File: config.mk
export PLATFORM = ihp-sg13g2
export DESIGN_NAME = uart_mmio
export DESIGN_NICKNAME = d
export VERILOG_FILES = /design/src/rtl/uart_mmio_pkg.sv /design/src/rtl/uart_tx_fifo.sv /design/src/rtl/uart_mmio.sv
export SDC_FILE = /design/constraint.sdc
export NUM_CORES = 1
export LEC_CHECK = 0
export ABC_AREA = 1
export BUFFER_PORTS_ARGS = -buffer_cell sg13g2_buf_2
export CORE_ASPECT_RATIO = 2
export CORE_UTILIZATION = 49
export DETAILED_ROUTE_END_ITERATION = 8
export PLACE_DENSITY = 0.82
export REMOVE_ABC_BUFFERS = 1
export SETUP_SLACK_MARGIN = 0.3
export SYNTH_ARGS = -nofsm -noshare
export SYNTH_HDL_FRONTEND = slang
export SYNTH_SLANG_ARGS = --single-unit
File: constraint.sdc
create_clock -name clock -period 2.3 [get_ports clock]
set_input_delay 0.345 -clock clock [delete_from_list [all_inputs] [get_ports clock]]
set_output_delay 0.345 -clock clock [all_outputs]
set_load 0.02 [all_outputs]
File: src/rtl/uart_mmio_pkg.sv
// Register map, LSR bit positions and byte-lane helpers for the UART window.
package uart_mmio_pkg;

  localparam logic [2:0] UART_THR_OFF = 3'd0;
  localparam logic [2:0] UART_LSR_OFF = 3'd5;
  localparam logic [2:0] UART_SCR_OFF = 3'd7;

  localparam int LSR_DR   = 0;
  localparam int LSR_THRE = 5;
  localparam int LSR_TEMT = 6;

  localparam logic [7:0] UART_NO_CHAR = 8'hFF;

  typedef struct packed {
    logic       wen;
    logic [2:0] off;
    logic [7:0] wbyte;
    logic       lane_en;
  } req_t;

  function automatic logic [7:0] lane_byte(input logic [63:0] d, input logic [2:0] off);
    return d[{off, 3'b000} +: 8];
  endfunction

  function automatic logic [63:0] place_byte(input logic [7:0] b, input logic [2:0] off);
    return {56'd0, b} << {off, 3'b000};
  endfunction

endpackage

File: src/rtl/uart_tx_fifo.sv
// Synchronous FIFO with wrap-bit pointers; pop data is combinational from the head, no added latency.
// Push into a full FIFO is taken only when a pop happens on the same edge; otherwise it is dropped.
module uart_tx_fifo #(
  parameter int DEPTH = 16,
  parameter int WIDTH = 8
) (
  input  logic             clock,
  input  logic             reset,
  input  logic             push,
  input  logic [WIDTH-1:0] push_dat,
  input  logic             pop,
  output logic [WIDTH-1:0] pop_dat,
  output logic             full,
  output logic             empty
);
  localparam int AW = $clog2(DEPTH);

  logic [WIDTH-1:0] mem [DEPTH];
  logic [AW:0]      wr_ptr;
  logic [AW:0]      rd_ptr;
  logic             do_push;
  logic             do_pop;

  assign empty   = (wr_ptr == rd_ptr);
  assign full    = (wr_ptr[AW] != rd_ptr[AW]) && (wr_ptr[AW-1:0] == rd_ptr[AW-1:0]);
  assign do_pop  = pop && !empty;
  assign do_push = push && (!full || do_pop);
  assign pop_dat = mem[rd_ptr[AW-1:0]];

  always_ff @(posedge clock or posedge reset) begin
    if (reset) begin
      wr_ptr <= '0;
      rd_ptr <= '0;
    end else begin
      if (do_push) wr_ptr <= wr_ptr + 1'b1;
      if (do_pop)  rd_ptr <= rd_ptr + 1'b1;
    end
  end

  // Storage needs no reset: empty/full come only from the pointers.
  always_ff @(posedge clock) begin
    if (do_push) mem[wr_ptr[AW-1:0]] <= push_dat;
  end

endmodule

File: src/rtl/uart_mmio.sv
// UART window (THR/RBR, LSR, SCR): response one cycle after accept; req_ready drops only for a THR store
// into a full TX FIFO with no pop that cycle. UART_LOOPBACK_EN feeds popped TX bytes into RBR instead of polling.
module uart_mmio
  import uart_mmio_pkg::*;
#(
  parameter int TX_DEPTH = 16,
  parameter int TX_GAP   = 1,
  parameter int RX_POLL  = 256
) (
  input  logic        clock,
  input  logic        reset,
  input  logic        req_valid,
  output logic        req_ready,
  input  logic        req_wen,
  input  logic [2:0]  req_addr,
  input  logic [63:0] req_wdata,
  input  logic [7:0]  req_wmask,
  output logic        rsp_valid,
  output logic [63:0] rsp_rdata,
  output logic        io_uart_out_valid,
  output logic [7:0]  io_uart_out_ch,
  output logic        io_uart_in_valid,
  input  logic [7:0]  io_uart_in_ch
);
  localparam int GW = $clog2(TX_GAP + 1);

  req_t          req;
  logic          accept;
  logic          thr_hit;
  logic          thr_wr;
  logic          rbr_rd;
  logic          tx_full;
  logic          tx_empty;
  logic          tx_pop;
  logic [7:0]    tx_head;
  logic [GW-1:0] gap_cnt;
  logic          dr;
  logic [7:0]    rbr;
  logic [7:0]    scr;
  logic [7:0]    lsr;
  logic [7:0]    rd_byte;
  logic          rx_capture;
  logic [7:0]    rx_byte;

  always_comb begin
    req.wen     = req_wen;
    req.off     = req_addr;
    req.wbyte   = lane_byte(req_wdata, req_addr);
    req.lane_en = req_wmask[req_addr];
  end

  assign thr_hit   = req_valid && req.wen && (req.off == UART_THR_OFF) && req.lane_en;
  // A stalled THR store rides along with a same-cycle pop, so the FIFO never overflows.
  assign req_ready = !(thr_hit && tx_full && !tx_pop);
  assign accept    = req_valid && req_ready;
  assign thr_wr    = accept && thr_hit;
  assign rbr_rd    = accept && !req.wen && (req.off == UART_THR_OFF);

  uart_tx_fifo #(
    .DEPTH (TX_DEPTH),
    .WIDTH (8)
  ) u_tx_fifo (
    .clock    (clock),
    .reset    (reset),
    .push     (thr_wr),
    .push_dat (req.wbyte),
    .pop      (tx_pop),
    .pop_dat  (tx_head),
    .full     (tx_full),
    .empty    (tx_empty)
  );

  assign tx_pop            = !tx_empty && (gap_cnt == '0);
  assign io_uart_out_valid = tx_pop;
  assign io_uart_out_ch    = tx_pop ? tx_head : 8'h00;

  always_ff @(posedge clock or posedge reset) begin
    if (reset) begin
      gap_cnt <= '0;
    end else if (tx_pop) begin
      gap_cnt <= GW'(TX_GAP - 1);
    end else if (gap_cnt != '0) begin
      gap_cnt <= gap_cnt - 1'b1;
    end
  end

`ifdef UART_LOOPBACK_EN
  assign io_uart_in_valid = 1'b0;
  assign rx_capture       = tx_pop && !dr;
  assign rx_byte          = tx_head;
`else
  localparam int PW = $clog2(RX_POLL + 1);
  logic [PW-1:0] poll_cnt;

  // Gated by reset so RX_POLL=1 cannot poll while reset is held.
  assign io_uart_in_valid = !reset && !dr && (poll_cnt == '0);
  assign rx_capture       = io_uart_in_valid && (io_uart_in_ch != UART_NO_CHAR);
  assign rx_byte          = io_uart_in_ch;

  always_ff @(posedge clock or posedge reset) begin
    if (reset) begin
      poll_cnt <= PW'(RX_POLL - 1);
    end else if (io_uart_in_valid) begin
      poll_cnt <= PW'(RX_POLL - 1);
    end else if (!dr && (poll_cnt != '0)) begin
      poll_cnt <= poll_cnt - 1'b1;
    end
  end
`endif

  // A capture on the same edge as an RBR read leaves DR set with the new byte.
  always_ff @(posedge clock or posedge reset) begin
    if (reset) begin
      dr  <= 1'b0;
      rbr <= 8'h00;
    end else if (rx_capture) begin
      dr  <= 1'b1;
      rbr <= rx_byte;
    end else if (rbr_rd) begin
      dr  <= 1'b0;
    end
  end

  always_ff @(posedge clock or posedge reset) begin
    if (reset) begin
      scr <= 8'h00;
    end else if (accept && req.wen && (req.off == UART_SCR_OFF) && req.lane_en) begin
      scr <= req.wbyte;
    end
  end

  always_comb begin
    lsr           = 8'h00;
    lsr[LSR_DR]   = dr;
    lsr[LSR_THRE] = !tx_full;
    lsr[LSR_TEMT] = tx_empty;
  end

  always_comb begin
    rd_byte = 8'h00;
    case (req.off)
      UART_THR_OFF: rd_byte = dr ? rbr : 8'h00;
      UART_LSR_OFF: rd_byte = lsr;
      UART_SCR_OFF: rd_byte = scr;
      default:      rd_byte = 8'h00;
    endcase
  end

  always_ff @(posedge clock or posedge reset) begin
    if (reset) begin
      rsp_valid <= 1'b0;
      rsp_rdata <= '0;
    end else begin
      rsp_valid <= accept;
      if (accept) rsp_rdata <= req.wen ? 64'd0 : place_byte(rd_byte, req.off);
    end
  end

endmodule
File: ihp-sg13g2_excerpts/config.mk
# Excerpt of ihp-sg13g2/config.mk
# A value set with ?= is a default, which the design's own settings replace.
export DONT_USE_CELLS += \
sg13g2_lgcp_1 \
sg13g2_sighold \
sg13g2_slgcp_1 \
sg13g2_dfrbp_2
export CORE_MARGIN ?= 17.5
export PLACE_DENSITY ?= 0.65
export MIN_ROUTING_LAYER    ?= Metal2
export MAX_ROUTING_LAYER    ?= Metal5
File: ihp-sg13g2_excerpts/tech.lef
# Excerpt of ihp-sg13g2/lef/sg13g2_tech.lef
LAYER Metal2
  TYPE ROUTING ;
  DIRECTION VERTICAL ;
  PITCH 0.48 ;
  WIDTH 0.20 ;
END Metal2
LAYER Metal3
  TYPE ROUTING ;
  DIRECTION HORIZONTAL ;
  PITCH 0.42 ;
  WIDTH 0.20 ;
END Metal3
LAYER Metal4
  TYPE ROUTING ;
  DIRECTION VERTICAL ;
  PITCH 0.48 ;
  WIDTH 0.20 ;
END Metal4
LAYER Metal5
  TYPE ROUTING ;
  DIRECTION HORIZONTAL ;
  PITCH 0.42 ;
  WIDTH 0.20 ;
END Metal5
# Excerpt of ihp-sg13g2/lef/sg13g2_stdcell.lef
SITE CoreSite
  CLASS CORE ;
  SIZE 0.48 BY 3.78 ;
END CoreSite
File: ihp-sg13g2_excerpts/setRC.tcl
# Excerpt of ihp-sg13g2/setRC.tcl
# Resistance in kohm and capacitance in pF, per um of wire. Final timing uses extracted values instead.
set_layer_rc -layer Metal2 -resistance 2.53519E-03 -capacitance 1.69121E-04
set_layer_rc -layer Metal3 -resistance 1.54329E-03 -capacitance 1.82832E-04
set_layer_rc -layer Metal4 -resistance 6.31424E-04 -capacitance 1.66454E-04
set_layer_rc -layer Metal5 -resistance 6.84051E-04 -capacitance 8.57431E-05
set_wire_rc -signal -resistance 2.07259E-03 -capacitance 1.73072E-04
set_wire_rc -clock -resistance 2.48603E-03 -capacitance 1.44812E-04
File: ihp-sg13g2_excerpts/cells.lib
/* An excerpt, not the whole library; the values are those that the flow read. Cells: for some kinds
   of gate, the type with the most total area after synthesis of the first run. It also covers part
   of the worst setup path after layout of the first run. Delay tables are given for some arcs of
   that path, cut to the rows and columns near its slews and loads. Of an arc's conditions, only
   those that set its delay on the path are kept. Everything else is left out. */
/* ihp-sg13g2/lib/sg13g2_stdcell_typ_1p20V_25C.lib */
library (sg13g2_stdcell_typ_1p20V_25C) {
  delay_model : table_lookup;
  capacitive_load_unit (1,pf);
  leakage_power_unit : "1pW";
  time_unit : "1ns";
  voltage_unit : "1V";
  input_threshold_pct_fall : 50;
  input_threshold_pct_rise : 50;
  nom_temperature : 25;
  nom_voltage : 1.2;
  output_threshold_pct_fall : 50;
  output_threshold_pct_rise : 50;
  slew_lower_threshold_pct_fall : 20;
  slew_lower_threshold_pct_rise : 20;
  slew_upper_threshold_pct_fall : 80;
  slew_upper_threshold_pct_rise : 80;
  operating_conditions (sg13g2_stdcell_typ_1p20V_25C) {
    process : 1;
    temperature : 25;
    voltage : 1.2;
  }
  lu_table_template (TIMING_DELAY_7x7ds1) {
    variable_1 : input_net_transition;
    variable_2 : total_output_net_capacitance;
  }
  cell (sg13g2_a21oi_1) {
    area : 9.072;
    cell_leakage_power : 114.477;
    pin (Y) {
      direction : "output";
      function : "!((A1*A2)+B1)";
    }
    pin (A1) {
      direction : "input";
      capacitance : 0.00301392;
    }
    pin (A2) {
      direction : "input";
      capacitance : 0.00304949;
    }
    pin (B1) {
      direction : "input";
      capacitance : 0.00287829;
    }
  }
  cell (sg13g2_buf_2) {
    area : 9.072;
    pin (X) {
      direction : "output";
      function : "A";
      timing () {
        related_pin : "A";
        timing_sense : positive_unate;
        timing_type : combinational;
        cell_fall (TIMING_DELAY_7x7ds1) {
          index_1 ("0.0186, 0.0966");
          index_2 ("0.001, 0.0468");
          values ( \
            "0.0610477, 0.122568", \
            "0.0973287, 0.160149" \
          );
        }
      }
    }
    pin (A) {
      direction : "input";
      capacitance : 0.00261926;
    }
  }
  cell (sg13g2_dfrbpq_1) {
    area : 48.9888;
    cell_leakage_power : 510.516;
    pin (Q) {
      direction : "output";
      function : "IQ";
    }
    pin (CLK) {
      direction : "input";
      capacitance : 0.00276968;
    }
    pin (D) {
      direction : "input";
      capacitance : 0.00141962;
    }
    pin (RESET_B) {
      direction : "input";
      capacitance : 0.00508666;
    }
    ff (IQ,IQN) {
      clear : "RESET_B'";
      clocked_on : "CLK";
      next_state : "D";
    }
  }
  cell (sg13g2_dfrbpq_2) {
    area : 50.8032;
    pin (Q) {
      direction : "output";
      function : "IQ";
      timing () {
        related_pin : "CLK";
        timing_sense : non_unate;
        timing_type : rising_edge;
        cell_fall (TIMING_DELAY_7x7ds1) {
          index_1 ("0.0186, 0.0966");
          index_2 ("0.001, 0.0468");
          values ( \
            "0.166796, 0.229169", \
            "0.204373, 0.266674" \
          );
        }
      }
    }
    pin (CLK) {
      direction : "input";
      capacitance : 0.00277906;
    }
    pin (D) {
      direction : "input";
      capacitance : 0.00142328;
    }
    pin (RESET_B) {
      direction : "input";
      capacitance : 0.00513072;
    }
    ff (IQ,IQN) {
      clear : "RESET_B'";
      clocked_on : "CLK";
      next_state : "D";
    }
  }
  cell (sg13g2_inv_1) {
    area : 5.4432;
    cell_leakage_power : 63.0032;
    pin (Y) {
      direction : "output";
      function : "!(A)";
    }
    pin (A) {
      direction : "input";
      capacitance : 0.00286745;
    }
  }
  cell (sg13g2_nand2_1) {
    area : 7.2576;
    cell_leakage_power : 81.2456;
    pin (Y) {
      direction : "output";
      function : "!(A*B)";
    }
    pin (A) {
      direction : "input";
      capacitance : 0.00288593;
    }
    pin (B) {
      direction : "input";
      capacitance : 0.00297812;
    }
  }
  cell (sg13g2_nand3_1) {
    area : 9.072;
    pin (Y) {
      direction : "output";
      function : "!(A*B*C)";
      timing () {
        related_pin : "B";
        timing_sense : negative_unate;
        timing_type : combinational;
        cell_rise (TIMING_DELAY_7x7ds1) {
          index_1 ("0.0186, 0.0966");
          index_2 ("0.001, 0.0234");
          values ( \
            "0.0295372, 0.0930953", \
            "0.057047, 0.136423" \
          );
        }
      }
    }
    pin (A) {
      direction : "input";
      capacitance : 0.00287977;
    }
    pin (B) {
      direction : "input";
      capacitance : 0.00300949;
    }
    pin (C) {
      direction : "input";
      capacitance : 0.00297917;
    }
  }
  cell (sg13g2_o21ai_1) {
    area : 9.072;
    cell_leakage_power : 126.64;
    pin (Y) {
      direction : "output";
      function : "!((A1+A2)*B1)";
      timing () {
        related_pin : "B1";
        timing_sense : negative_unate;
        timing_type : combinational;
        when : "(!A1 * A2)";
        cell_fall (TIMING_DELAY_7x7ds1) {
          index_1 ("0.0186, 0.0966, 0.174");
          index_2 ("0.001, 0.0234, 0.039");
          values ( \
            "0.0305325, 0.125421, 0.189685", \
            "0.0513187, 0.164905, 0.230136", \
            "0.0623565, 0.198658, 0.268314" \
          );
        }
      }
    }
    pin (A1) {
      direction : "input";
      capacitance : 0.00337155;
    }
    pin (A2) {
      direction : "input";
      capacitance : 0.0033406;
    }
    pin (B1) {
      direction : "input";
      capacitance : 0.00320963;
    }
  }
}
# Use of the excerpt's cells after synthesis of the first run
[synth_cells_by_type]
columns = ["cell", "count", "total_area_um2"]
rows = [
  ["dfrbpq_1", 184, 9013.9],
  ["o21ai_1", 169, 1533.2],
  ["nand2_1", 179, 1299.1],
  ["a21oi_1", 139, 1261.0],
  ["inv_1", 139, 756.6],
  ["nand3_1", 61, 553.4],
  ["buf_2", 20, 181.4],
  ["other types (23)", 281, 2866.1],
  ["all cells", 1172, 17464.7],
]

# Worst setup path after layout of the first run, arc by arc
# Extracted parasitics: loads include the wires, and delays are computed at the effective capacitance, not at the whole load.
[layout_path_start]
kind = "register -> output"
launch_clk_at_ns = 0.3722
[layout_path_arcs]
columns = ["cell", "pins", "edges", "wire_delay_in_ns", "input_transition_ns", "load_pF", "cell_delay_ns", "out_arrival_ns"]
rows = [
  ["dfrbpq_2", "CLK -> Q", "rise -> fall", 0.0000, 0.0260, 0.0429, 0.2270, 0.5992],
  ["buf_8", "A -> X", "fall -> fall", 0.0007, 0.0785, 0.0208, 0.0986, 0.6985],
  ["buf_2", "A -> X", "fall -> fall", 0.0001, 0.0250, 0.0405, 0.1164, 0.8150],
  ["buf_2", "A -> X", "fall -> fall", 0.0010, 0.0745, 0.0311, 0.1276, 0.9436],
  ["a21oi_2", "A2 -> Y", "fall -> rise", 0.0008, 0.0604, 0.0060, 0.0807, 1.0251],
  ["o21ai_1", "B1 -> Y", "rise -> fall", 0.0001, 0.0530, 0.0130, 0.0949, 1.1201],
  ["nand3_1", "B -> Y", "fall -> rise", 0.0003, 0.0954, 0.0062, 0.0749, 1.1954],
  ["nand3_1", "A -> Y", "rise -> fall", 0.0000, 0.0548, 0.0180, 0.1628, 1.3582],
  ["a21oi_2", "A2 -> Y", "fall -> rise", 0.0006, 0.1871, 0.0193, 0.1577, 1.5165],
  ["buf_8", "A -> X", "rise -> rise", 0.0005, 0.1148, 0.0242, 0.1087, 1.6257],
]
[layout_capture]
t_arrival_ns = 1.6260
t_required_ns = 1.9550
slack_ns = 0.3290

==> results.json, run 1 <==
{
  "status": "finished, violations left",
  "violations": "max-fanout violations",
  "wirelength_um": 40670,
  "slew_headroom_pct": 80.95,
  "clock_latency_ns": 0.37,
  "via_count": 9213,
  "cts_sinks": 184,
  "finalSetupViolCount": 0,
  "syn-cell-area_sq_um": 17470,
  "critical-path-slowest-cell": "dfrbpq_2",
  "tightest_slew_ns": 0.4778,
  "pwr_density_cell_nw_per_um2": 471.3,
  "synth.distinct_cells": 30,
  "wl_metal3_um": 15370,
  "min_to": "rsp_valid",
  "hp-start": "req_valid",
  "cp_cell_sequence": "buf_8, buf_2, buf_2, a21oi_2, o21ai_1, nand3_1, nand3_1, a21oi_2, buf_8",
  "drc": 0,
  "ir_drop_mv": 9.256,
  "gp_congestion": 0.6203,
  "area_growth_pct": 22.93,
  "cts_root_buf": "buf_8",
  "max_stage_delay_ns": 0.23,
  "clock_path_buffers": 3,
  "hold_viol": 0,
  "viasPerCell": 6.002,
  "synth_cells": 1172,
  "layout_worst_path_cycle_share_pct": 85.70,
  "dp_hpwl_um": 31190,
  "critPathKind": "flop to primary output",
  "cts_buffers": 49,
  "drt_iter0_drc": 771,
  "drt-metal2-wl_um": 20480,
  "setup-tns-final_ns": 0,
  "worstPathArrival_ns": 1.63,
  "antenna_found_initial": 0,
  "fin_area_sq_um": 21470,
  "worst_clock_skew_ns": 0.008727,
  "slew_violations": 0,
  "crit_path_start_kind": "flop",
  "p_leak_nw": 998.8,
  "stdcell_count": 1535,
  "worstReg2RegEnd": "rbr[1]",
  "cts_tree": "done",
  "die_area_sq_um": 50890,
  "grt_pass1_wl_um": 60310,
  "placed_cells": 1456,
  "ant_nets": 0,
  "core_area_sq_um": 35180,
  "die_w_um": 168.5,
  "path_buf_inv": 4,
  "yosysWarnings": 1,
  "rows": 70,
  "dr_wl_metal4_um": 4762,
  "ys_ff_latch": 184,
  "firstDrtPassIters": 5,
  "whs_path_depth": 1,
  "grt_max_degree": 17,
  "cts.htree.levels": 5,
  "hold_class": "primary input to flop",
  "worstReg2RegStart": "poll_cnt[1]",
  "antenna_cells": 0,
  "final_common_cell": "dfrbpq_1",
  "path_max_fanout": 7,
  "layout_common_cells": "181 x dfrbpq_1, 178 x nand2_1, 169 x o21ai_1, 143 x inv_1, 130 x buf_2",
  "num-nets-final": 1616,
  "ys_seq_area_share_pct": 51.61,
  "grt_pass1_vias": 8558,
  "drv_cap": 0,
  "cts.hold.buffers_added": 0,
  "drv_fanout": 1,
  "crit_required_ns": 1.96,
  "endpoint_kind": "primary output",
  "initial_core_util_pct": 49.64,
  "fmax_ghz": 0.5074,
  "grt_use_total_pct": 10.69,
  "critPathTopFamily": "buffers and inverters",
  "fin_crit_ns": 1.971,
  "rsz0062_at_grt": "yes",
  "die_y_um": 302.0,
  "r2r_slack_ns": 0.80,
  "port_buffers": 116,
  "reg2reg_depth": 9,
  "overflow": 0,
  "syn_area_per_cell_sq_um": 14.90,
  "pin_count": 163,
  "drive_gt1_share_pct": 16.16,
  "placed_area_sq_um": 19340,
  "clkTransAtPathRegs_ns": 0.03,
  "nWellTaps": 0,
  "avgRoutedWirePerCell_um": 26.50
}
-- cells in the mapped netlist, drive strengths merged --
library cell | instances | area share [%]
xor2 | 5 | 0.42
o21ai | 169 | 8.8
a22oi | 18 | 1.1
and2 | 2 | 0.10
nor2 | 83 | 3.8
nand3 | 61 | 3.2
tielo | 1 | 0.042
tiehi | 1 | 0.042
xnor2 | 11 | 0.91
nor3 | 12 | 0.71
or2 | 2 | 0.10
nand4 | 11 | 0.69
buf | 130 | 7.9
a221oi | 3 | 0.25
nand2 | 183 | 7.7
inv | 140 | 4.5
nor2b | 3 | 0.16
or3 | 1 | 0.073
nor4 | 1 | 0.062
dfrbpq | 184 | 52
nand2b | 12 | 0.62
a21oi | 139 | 7.2
-- final cells by class --
class                           instances  area (sq um)
Fill cell                            1793         13710
Clock inverter                          8         43.55
Inverter                              140         805.6
Timing Repair Buffer                  264          2453
Multi-Input combinational cell        716          6381
Sequential cell                       184          9019
Tie cell                              174          1263
Clock buffer                           49          1504
-- repair_timing --
item                                    4_1_cts  5_1_grt
setup buffers                                 4       18
gates resized for setup                      37       43
pin swaps                                     6       22
endpoints found under the setup margin        9        9
-- flip-flops by register name, indices dropped and copies added (netlist names) --
name	cells
poll_cnt	9
rsp_rdata	19
scr	8
u_tx_fifo.wr_ptr	5
dr	1
rsp_valid	1
u_tx_fifo.mem	128
rbr	8
u_tx_fifo.rd_ptr	5
-- metal layers --
layer / vias up / share of wire, % / track usage (%)
Metal1: 4462 / - / -
Metal3: 553 / 38 / 13.67
Metal4: 11 / 12 / 1.537
Metal5: - / 0.15 / 0
Metal2: 4187 / 50 / 29.64
-- power breakdown --
group          switching, mW  internal (mW)
Clock                  0.999           2.07
Combinational           1.46          0.956
Sequential             0.137           4.49
-- worst max path at each step --
| stage | from | to | slack (ns) | cells past startpoint |
|---|---|---|---|---|
| after floorplan | u_tx_fifo.rd_ptr[0] | io_uart_out_ch[1] | 0.13 | 5 |
| after global placement | u_tx_fifo.rd_ptr[1] | io_uart_out_ch[7] | 0.27 | 10 |
| after detailed placement | u_tx_fifo.rd_ptr[1] | io_uart_out_ch[2] | 0.27 | 10 |
| after CTS | u_tx_fifo.rd_ptr[1] | io_uart_out_ch[7] | 0.29 | 10 |
| after global routing | u_tx_fifo.rd_ptr[0] | io_uart_out_ch[1] | 0.20 | 9 |
| final | u_tx_fifo.rd_ptr[0] | io_uart_out_ch[2] | 0.33 | 9 |
-- kinds of logic (layout without fill, tap and decap cells) --
logic type                Yosys count  after routing  synth area share, %
xor gates and xnor gates           16             16                1.330
DFF                               184            184                51.61
other                               2            174              0.08311
AOI/OAI and AO/OA                 329            329                17.37
and+or+nand+nor                   371            371                17.21
buffers and inverters             270            461                12.39
-- through the flow --
step                      hold WS [ns]  power, mW  setup WS (ns)  utilization, %
after global routing           0.08885      10.49         0.2022           61.03
final                           0.1258      10.12         0.3290           61.03
after global placement          0.2756      6.519         0.2723           54.97
after CTS                      0.09830      9.804         0.2918           59.91
after floorplan                 0.2656      5.699         0.1295               -
after detailed placement        0.2781      6.553         0.2691           54.97
Note: power is estimated with default switching activity, not from simulation.
==> inputs of run 2 (changes only) <==
Settings changed: ABC_AREA 1 to 0, CTS_BUF_LIST set to sg13g2_buf_4 sg13g2_buf_8 sg13g2_buf_16.
==> results.json, run 2 <==
{
  "status": "finished, violations left",
  "violations": "max-fanout violations",
  "pin_count": 163,
  "drive_gt1_share_pct": 18.59,
  "crit_required_ns": 1.96,
  "die_area_sq_um": 48490,
  "rsz0062_at_grt": "no",
  "num-nets-final": 1071,
  "nWellTaps": 0,
  "pwr_density_cell_nw_per_um2": 487.3,
  "die_y_um": 294.4,
  "worstPathArrival_ns": 1.53,
  "tightest_slew_ns": 0.4565,
  "final_common_cell": "dfrbpq_1",
  "port_buffers": 110,
  "gp_congestion": 0.5866,
  "wirelength_um": 30730,
  "critPathKind": "flop to primary output",
  "drv_fanout": 1,
  "fmax_ghz": 0.5334,
  "rows": 68,
  "ir_drop_mv": 8.969,
  "cts_tree": "done",
  "cts.htree.levels": 5,
  "synth_cells": 691,
  "drt_iter0_drc": 335,
  "drv_cap": 0,
  "core_area_sq_um": 33190,
  "dp_hpwl_um": 23760,
  "ys_ff_latch": 184,
  "clock_latency_ns": 0.37,
  "clock_path_buffers": 3,
  "firstDrtPassIters": 4,
  "worstReg2RegStart": "u_tx_fifo.wr_ptr[0]",
  "worst_clock_skew_ns": 0.009512,
  "ant_nets": 0,
  "slew_headroom_pct": 81.79,
  "fin_area_sq_um": 19860,
  "avgRoutedWirePerCell_um": 31.04,
  "synth_commonest_cells": "184 x dfrbpq_1, 151 x mux2_1, 57 x buf_1",
  "area_growth_pct": 20.45,
  "placed_area_sq_um": 18260,
  "drc": 0,
  "largest_register_ff_count": 128,
  "yosysMostFrequentCell": "dfrbpq_1",
  "path_max_fanout": 8,
  "synth-compound-area-share_pct": 2.943,
  "endpoint_kind": "primary output",
  "grt_pass1_vias": 6233,
  "cts.hold.buffers_added": 0,
  "regArea_sq_um": 9019,
  "syn_area_per_cell_sq_um": 23.86,
  "via_count": 5817,
  "synth_ff_type": "dfrbpq_1",
  "overflow": 0,
  "syn-cell-area_sq_um": 16490,
  "fin_crit_ns": 1.875,
  "layout_worst_path_cycle_share_pct": 81.51,
  "ys_top_cells_by_area": "dfrbpq_1 55%, mux2_1 17%, mux4_1 11%",
  "worstReg2RegEnd": "u_tx_fifo.mem[1][4]",
  "synth.distinct_cells": 31,
  "fin_hold_ws_ns": 0.1344,
  "initial_core_util_pct": 49.67,
  "reg2reg_depth": 5,
  "p_leak_nw": 973.5,
  "yosys.area_share.simple_pct": 5.657,
  "whs_path_depth": 1,
  "grt_pass1_wl_um": 45970,
  "cts_root_buf": "buf_8",
  "cts_buffers": 49,
  "viasPerCell": 5.876,
  "multi_input_area_sq_um": 6309,
  "grt_use_total_pct": 8.620,
  "finalSetupViolCount": 0,
  "synth_top_cell_by_area": "dfrbpq_1",
  "synthXorXnorAreaFrac_pct": 1.937,
  "yosysWarnings": 1,
  "synth_mux_area_share_pct": 27.71,
  "clkTransAtPathRegs_ns": 0.03,
  "die_w_um": 164.7,
  "cts_sinks": 184,
  "ys_seq_area_share_pct": 54.68,
  "hold_viol": 0,
  "r2r_slack_ns": 0.68,
  "slew_violations": 0,
  "setup-tns-final_ns": 0,
  "crit_path_start_kind": "flop",
  "fillCellCount": 1585,
  "layout_common_cells": "181 x dfrbpq_1, 151 x mux2_1, 129 x tiehi, 120 x buf_2, 59 x buf_1",
  "antenna_cells": 0,
  "hold_class": "primary input to flop",
  "synth_comb_area_leader": "multiplexers",
  "hp-start": "req_valid",
  "synth_top_area_share_pct": 54.68,
  "min_to": "rsp_valid",
  "grt_max_degree": 17,
  "antenna_found_initial": 0
}
[run 2: cell type report]
cell class                 count  share of cell area (%)
clock buffer                  49                   7.575
clock inverter                 8                  0.2193
inverter                      29                  0.7950
multi-input combinational    364                   31.77
sequential                   184                   45.42
tie                          174                   6.360
timing repair buffer         182                   7.858
[run 2: per-stage QoR]
stage / power (mW) / instances / util [%] / setup slack [ns]
2_1_floorplan: 6.193 / 751 / - / 0.3853
3_3_place_gp: 6.576 / 932 / 55.01 / 0.4509
3_5_place_dp: 6.604 / 932 / 55.01 / 0.4201
4_1_cts: 9.683 / 990 / 59.75 / 0.3172
5_1_grt: 9.973 / 990 / 59.83 / 0.3250
6_report: 9.676 / 990 / 59.83 / 0.4252
[run 2: power by group]
group | internal [mW] | total (mW) | switching, mW
logic | 0.988 | 1.75 | 0.764
clock network | 2.07 | 3.07 | 0.999
registers | 4.69 | 4.85 | 0.159
[run 2: worst max path at each step]
stage,from,endpoint,slack (ns),cells past startpoint
global route,u_tx_fifo.rd_ptr[2],io_uart_out_ch[0],0.32,7
finish,u_tx_fifo.rd_ptr[2],io_uart_out_ch[3],0.43,6
detailed placement,req_addr[0],u_tx_fifo.mem[2][2],0.42,6
CTS,u_tx_fifo.rd_ptr[2],io_uart_out_ch[6],0.32,6
floorplan,reset,poll_cnt[7],0.39,4
global placement,req_addr[0],u_tx_fifo.mem[6][2],0.45,6
[run 2: per-layer routing]
layer   vias to the layer above  global-route usage [%]  wire length, um
Metal1                     3039                       -                -
Metal2                     2660                   23.66            17350
Metal3                      118                   11.56            12190
Metal4                        0                  0.4885             1180
Metal5                        -                       0                0
[run 2: kinds of logic after synthesis]
kind of cell,after synthesis
multiplexers,199
other,2
flip-flops,184
AO/OA/AOI/OAI,47
buffers and inverters,141
AND/OR/NAND/NOR,96
XOR/XNOR,22
[run 2: timing repair]
action / in CTS / in global routing
pin swaps: 1 / 0
setup endpoints to repair: 9 / 7
gates resized for setup: 10 / 8
setup buffers: 1 / 0
[run 2: worst max-delay path, cell delays in order, from the launching register on]
cell and delay (ns):
dfrbpq_1 0.22, buf_2 0.18, buf_4 0.18, mux4_1 0.18
a22oi_1 0.14, a21oi_1 0.15, buf_2 0.13
==> inputs of run 3 (changes only) <==
Settings changed: PLACE_DENSITY 0.82 to 0.85.
Clock period 2.3 ns to 1.7 ns, I/O delays scaled along.
==> results.json, run 3 (synthesis results as in run 2) <==
{
  "dr_wl_metal4_um": 1541,
  "grt_pass1_vias": 6311,
  "via_count": 6140,
  "cts_tree": "done",
  "wl_metal3_um": 12010,
  "antenna_cells": 0,
  "avgRoutedWirePerCell_um": 31.09,
  "dp_hpwl_um": 24130,
  "violations": "max-fanout violations",
  "num-nets-final": 1100,
  "hold_viol": 0,
  "path_max_fanout": 7,
  "largest_register_ff_count": 128,
  "drv_fanout": 1,
  "worstReg2RegEnd": "u_tx_fifo.mem[14][1]",
  "rsz0062_at_grt": "yes",
  "reg2reg_depth": 7,
  "tightest_slew_ns": 0.3970,
  "ir_drop_mv": 8.374,
  "drive_gt1_share_pct": 23.06,
  "worstReg2RegStart": "u_tx_fifo.wr_ptr[1]",
  "layout_common_cells": "175 x dfrbpq_1, 151 x mux2_1, 129 x tiehi, 127 x buf_2, 54 x buf_1",
  "fmax_ghz": 0.6110,
  "area_growth_pct": 24.19,
  "core_area_sq_um": 33190,
  "drt-metal2-wl_um": 18110,
  "power_mw": 13.43,
  "cts.htree.levels": 5,
  "cts_buffers": 49,
  "worstPathArrival_ns": 1.38,
  "cts_root_buf": "buf_8",
  "initial_core_util_pct": 49.67,
  "clkTransAtPathRegs_ns": 0.03,
  "wirelength_um": 31680,
  "postLayoutSetupSlackWorst_ns": 0.06340,
  "worst_clock_skew_ns": 0.007242,
  "whs_path_depth": 1,
  "slew_headroom_pct": 84.17,
  "hp-start": "req_valid",
  "hold_class": "primary input to flop",
  "antenna_found_initial": 0,
  "grt_max_degree": 17,
  "drt_iter0_drc": 366,
  "drc": 0,
  "overflow": 0,
  "placed_area_sq_um": 18510,
  "critPathKind": "flop to primary output",
  "finalSetupViolCount": 0,
  "port_buffers": 110,
  "drv_cap": 0,
  "fin_crit_ns": 1.637,
  "nWellTaps": 0,
  "post-place-ws_ns": 0.1548,
  "endpoint_kind": "primary output",
  "grt_pass1_wl_um": 47140,
  "dr.max_layer_used": "Metal5",
  "die_area_sq_um": 48490,
  "viasPerCell": 6.026,
  "crit_path_start_kind": "flop",
  "clock_latency_ns": 0.38,
  "ant_nets": 0,
  "slew_violations": 0,
  "p_leak_nw": 961.7,
  "die_y_um": 294.4,
  "pin_count": 163,
  "clock_path_buffers": 3,
  "fin_area_sq_um": 20470,
  "firstDrtPassIters": 4,
  "crit_required_ns": 1.44,
  "gp_congestion": 0.5844,
  "status": "finished, violations left",
  "die_w_um": 164.7,
  "pwr_density_cell_nw_per_um2": 655.9,
  "layout_worst_path_cycle_share_pct": 96.27,
  "r2r_slack_ns": 0.36,
  "grt_use_total_pct": 8.833,
  "cts_sinks": 184,
  "rows": 68,
  "final_common_cell": "dfrbpq_1",
  "min_to": "rsp_valid"
}
-- run 3: worst max path at each step --
stage	start	to	cells after the start
finish	u_tx_fifo.rd_ptr[0]	io_uart_out_ch[1]	5
floorplan	reset	poll_cnt[7]	4
global placement	u_tx_fifo.rd_ptr[1]	io_uart_out_ch[6]	6
detailed placement	u_tx_fifo.rd_ptr[1]	io_uart_out_ch[1]	6
CTS	u_tx_fifo.rd_ptr[1]	io_uart_out_ch[5]	5
global route	u_tx_fifo.rd_ptr[1]	io_uart_out_ch[5]	5
-- run 3: area by class of cell --
class	count	area (sq um)
Tie cell	174	1263
Fill cell	1481	12720
Sequential cell	184	9030
Clock inverter	8	43.55
Timing Repair Buffer	211	2116
Inverter	29	163.3
Multi-Input combinational cell	364	6354
Clock buffer	49	1504
-- run 3: what timing repair did --
item / CTS / global route
pin swaps: 9 / 3
setup endpoints to repair: 48 / 93
resized for setup: 38 / 14
setup buffers: 12 / 8
hold buffers: 0 / 0
-- run 3: stage by stage --
stage / setup TNS, ns / utilization (%) / std cells / hold slack (ns)
after detailed placement: 0 / 55.76 / 942 / 0.2718
after floorplan: -1.492 / - / 751 / 0.2545
final: 0 / 61.69 / 1019 / 0.03710
after global placement: 0 / 55.76 / 942 / 0.2648
after CTS: 0 / 61.27 / 1011 / 0.008299
after global routing: -0.06148 / 61.69 / 1019 / 0.004620
-- run 3: critical path: stages, from the launching register on --
cell      delay [ns]
dfrbpq_2        0.23
buf_4           0.18
mux4_1          0.28
a22oi_1         0.11
a21oi_1         0.10
buf_2           0.11
-- run 3: layer usage --
layer,track usage (%),vias to the layer above
Metal2,24.82,2840
Metal4,0.3963,4
Metal3,11.48,188
Metal5,0,-
Metal1,-,3108
-- run 3: where the power goes --
part	internal (mW)	total, mW	switching [mW]
Combinational	1.57	2.69	1.12
Sequential	6.36	6.56	0.195
Clock	2.81	4.18	1.37
Total	10.7	13.4	2.69
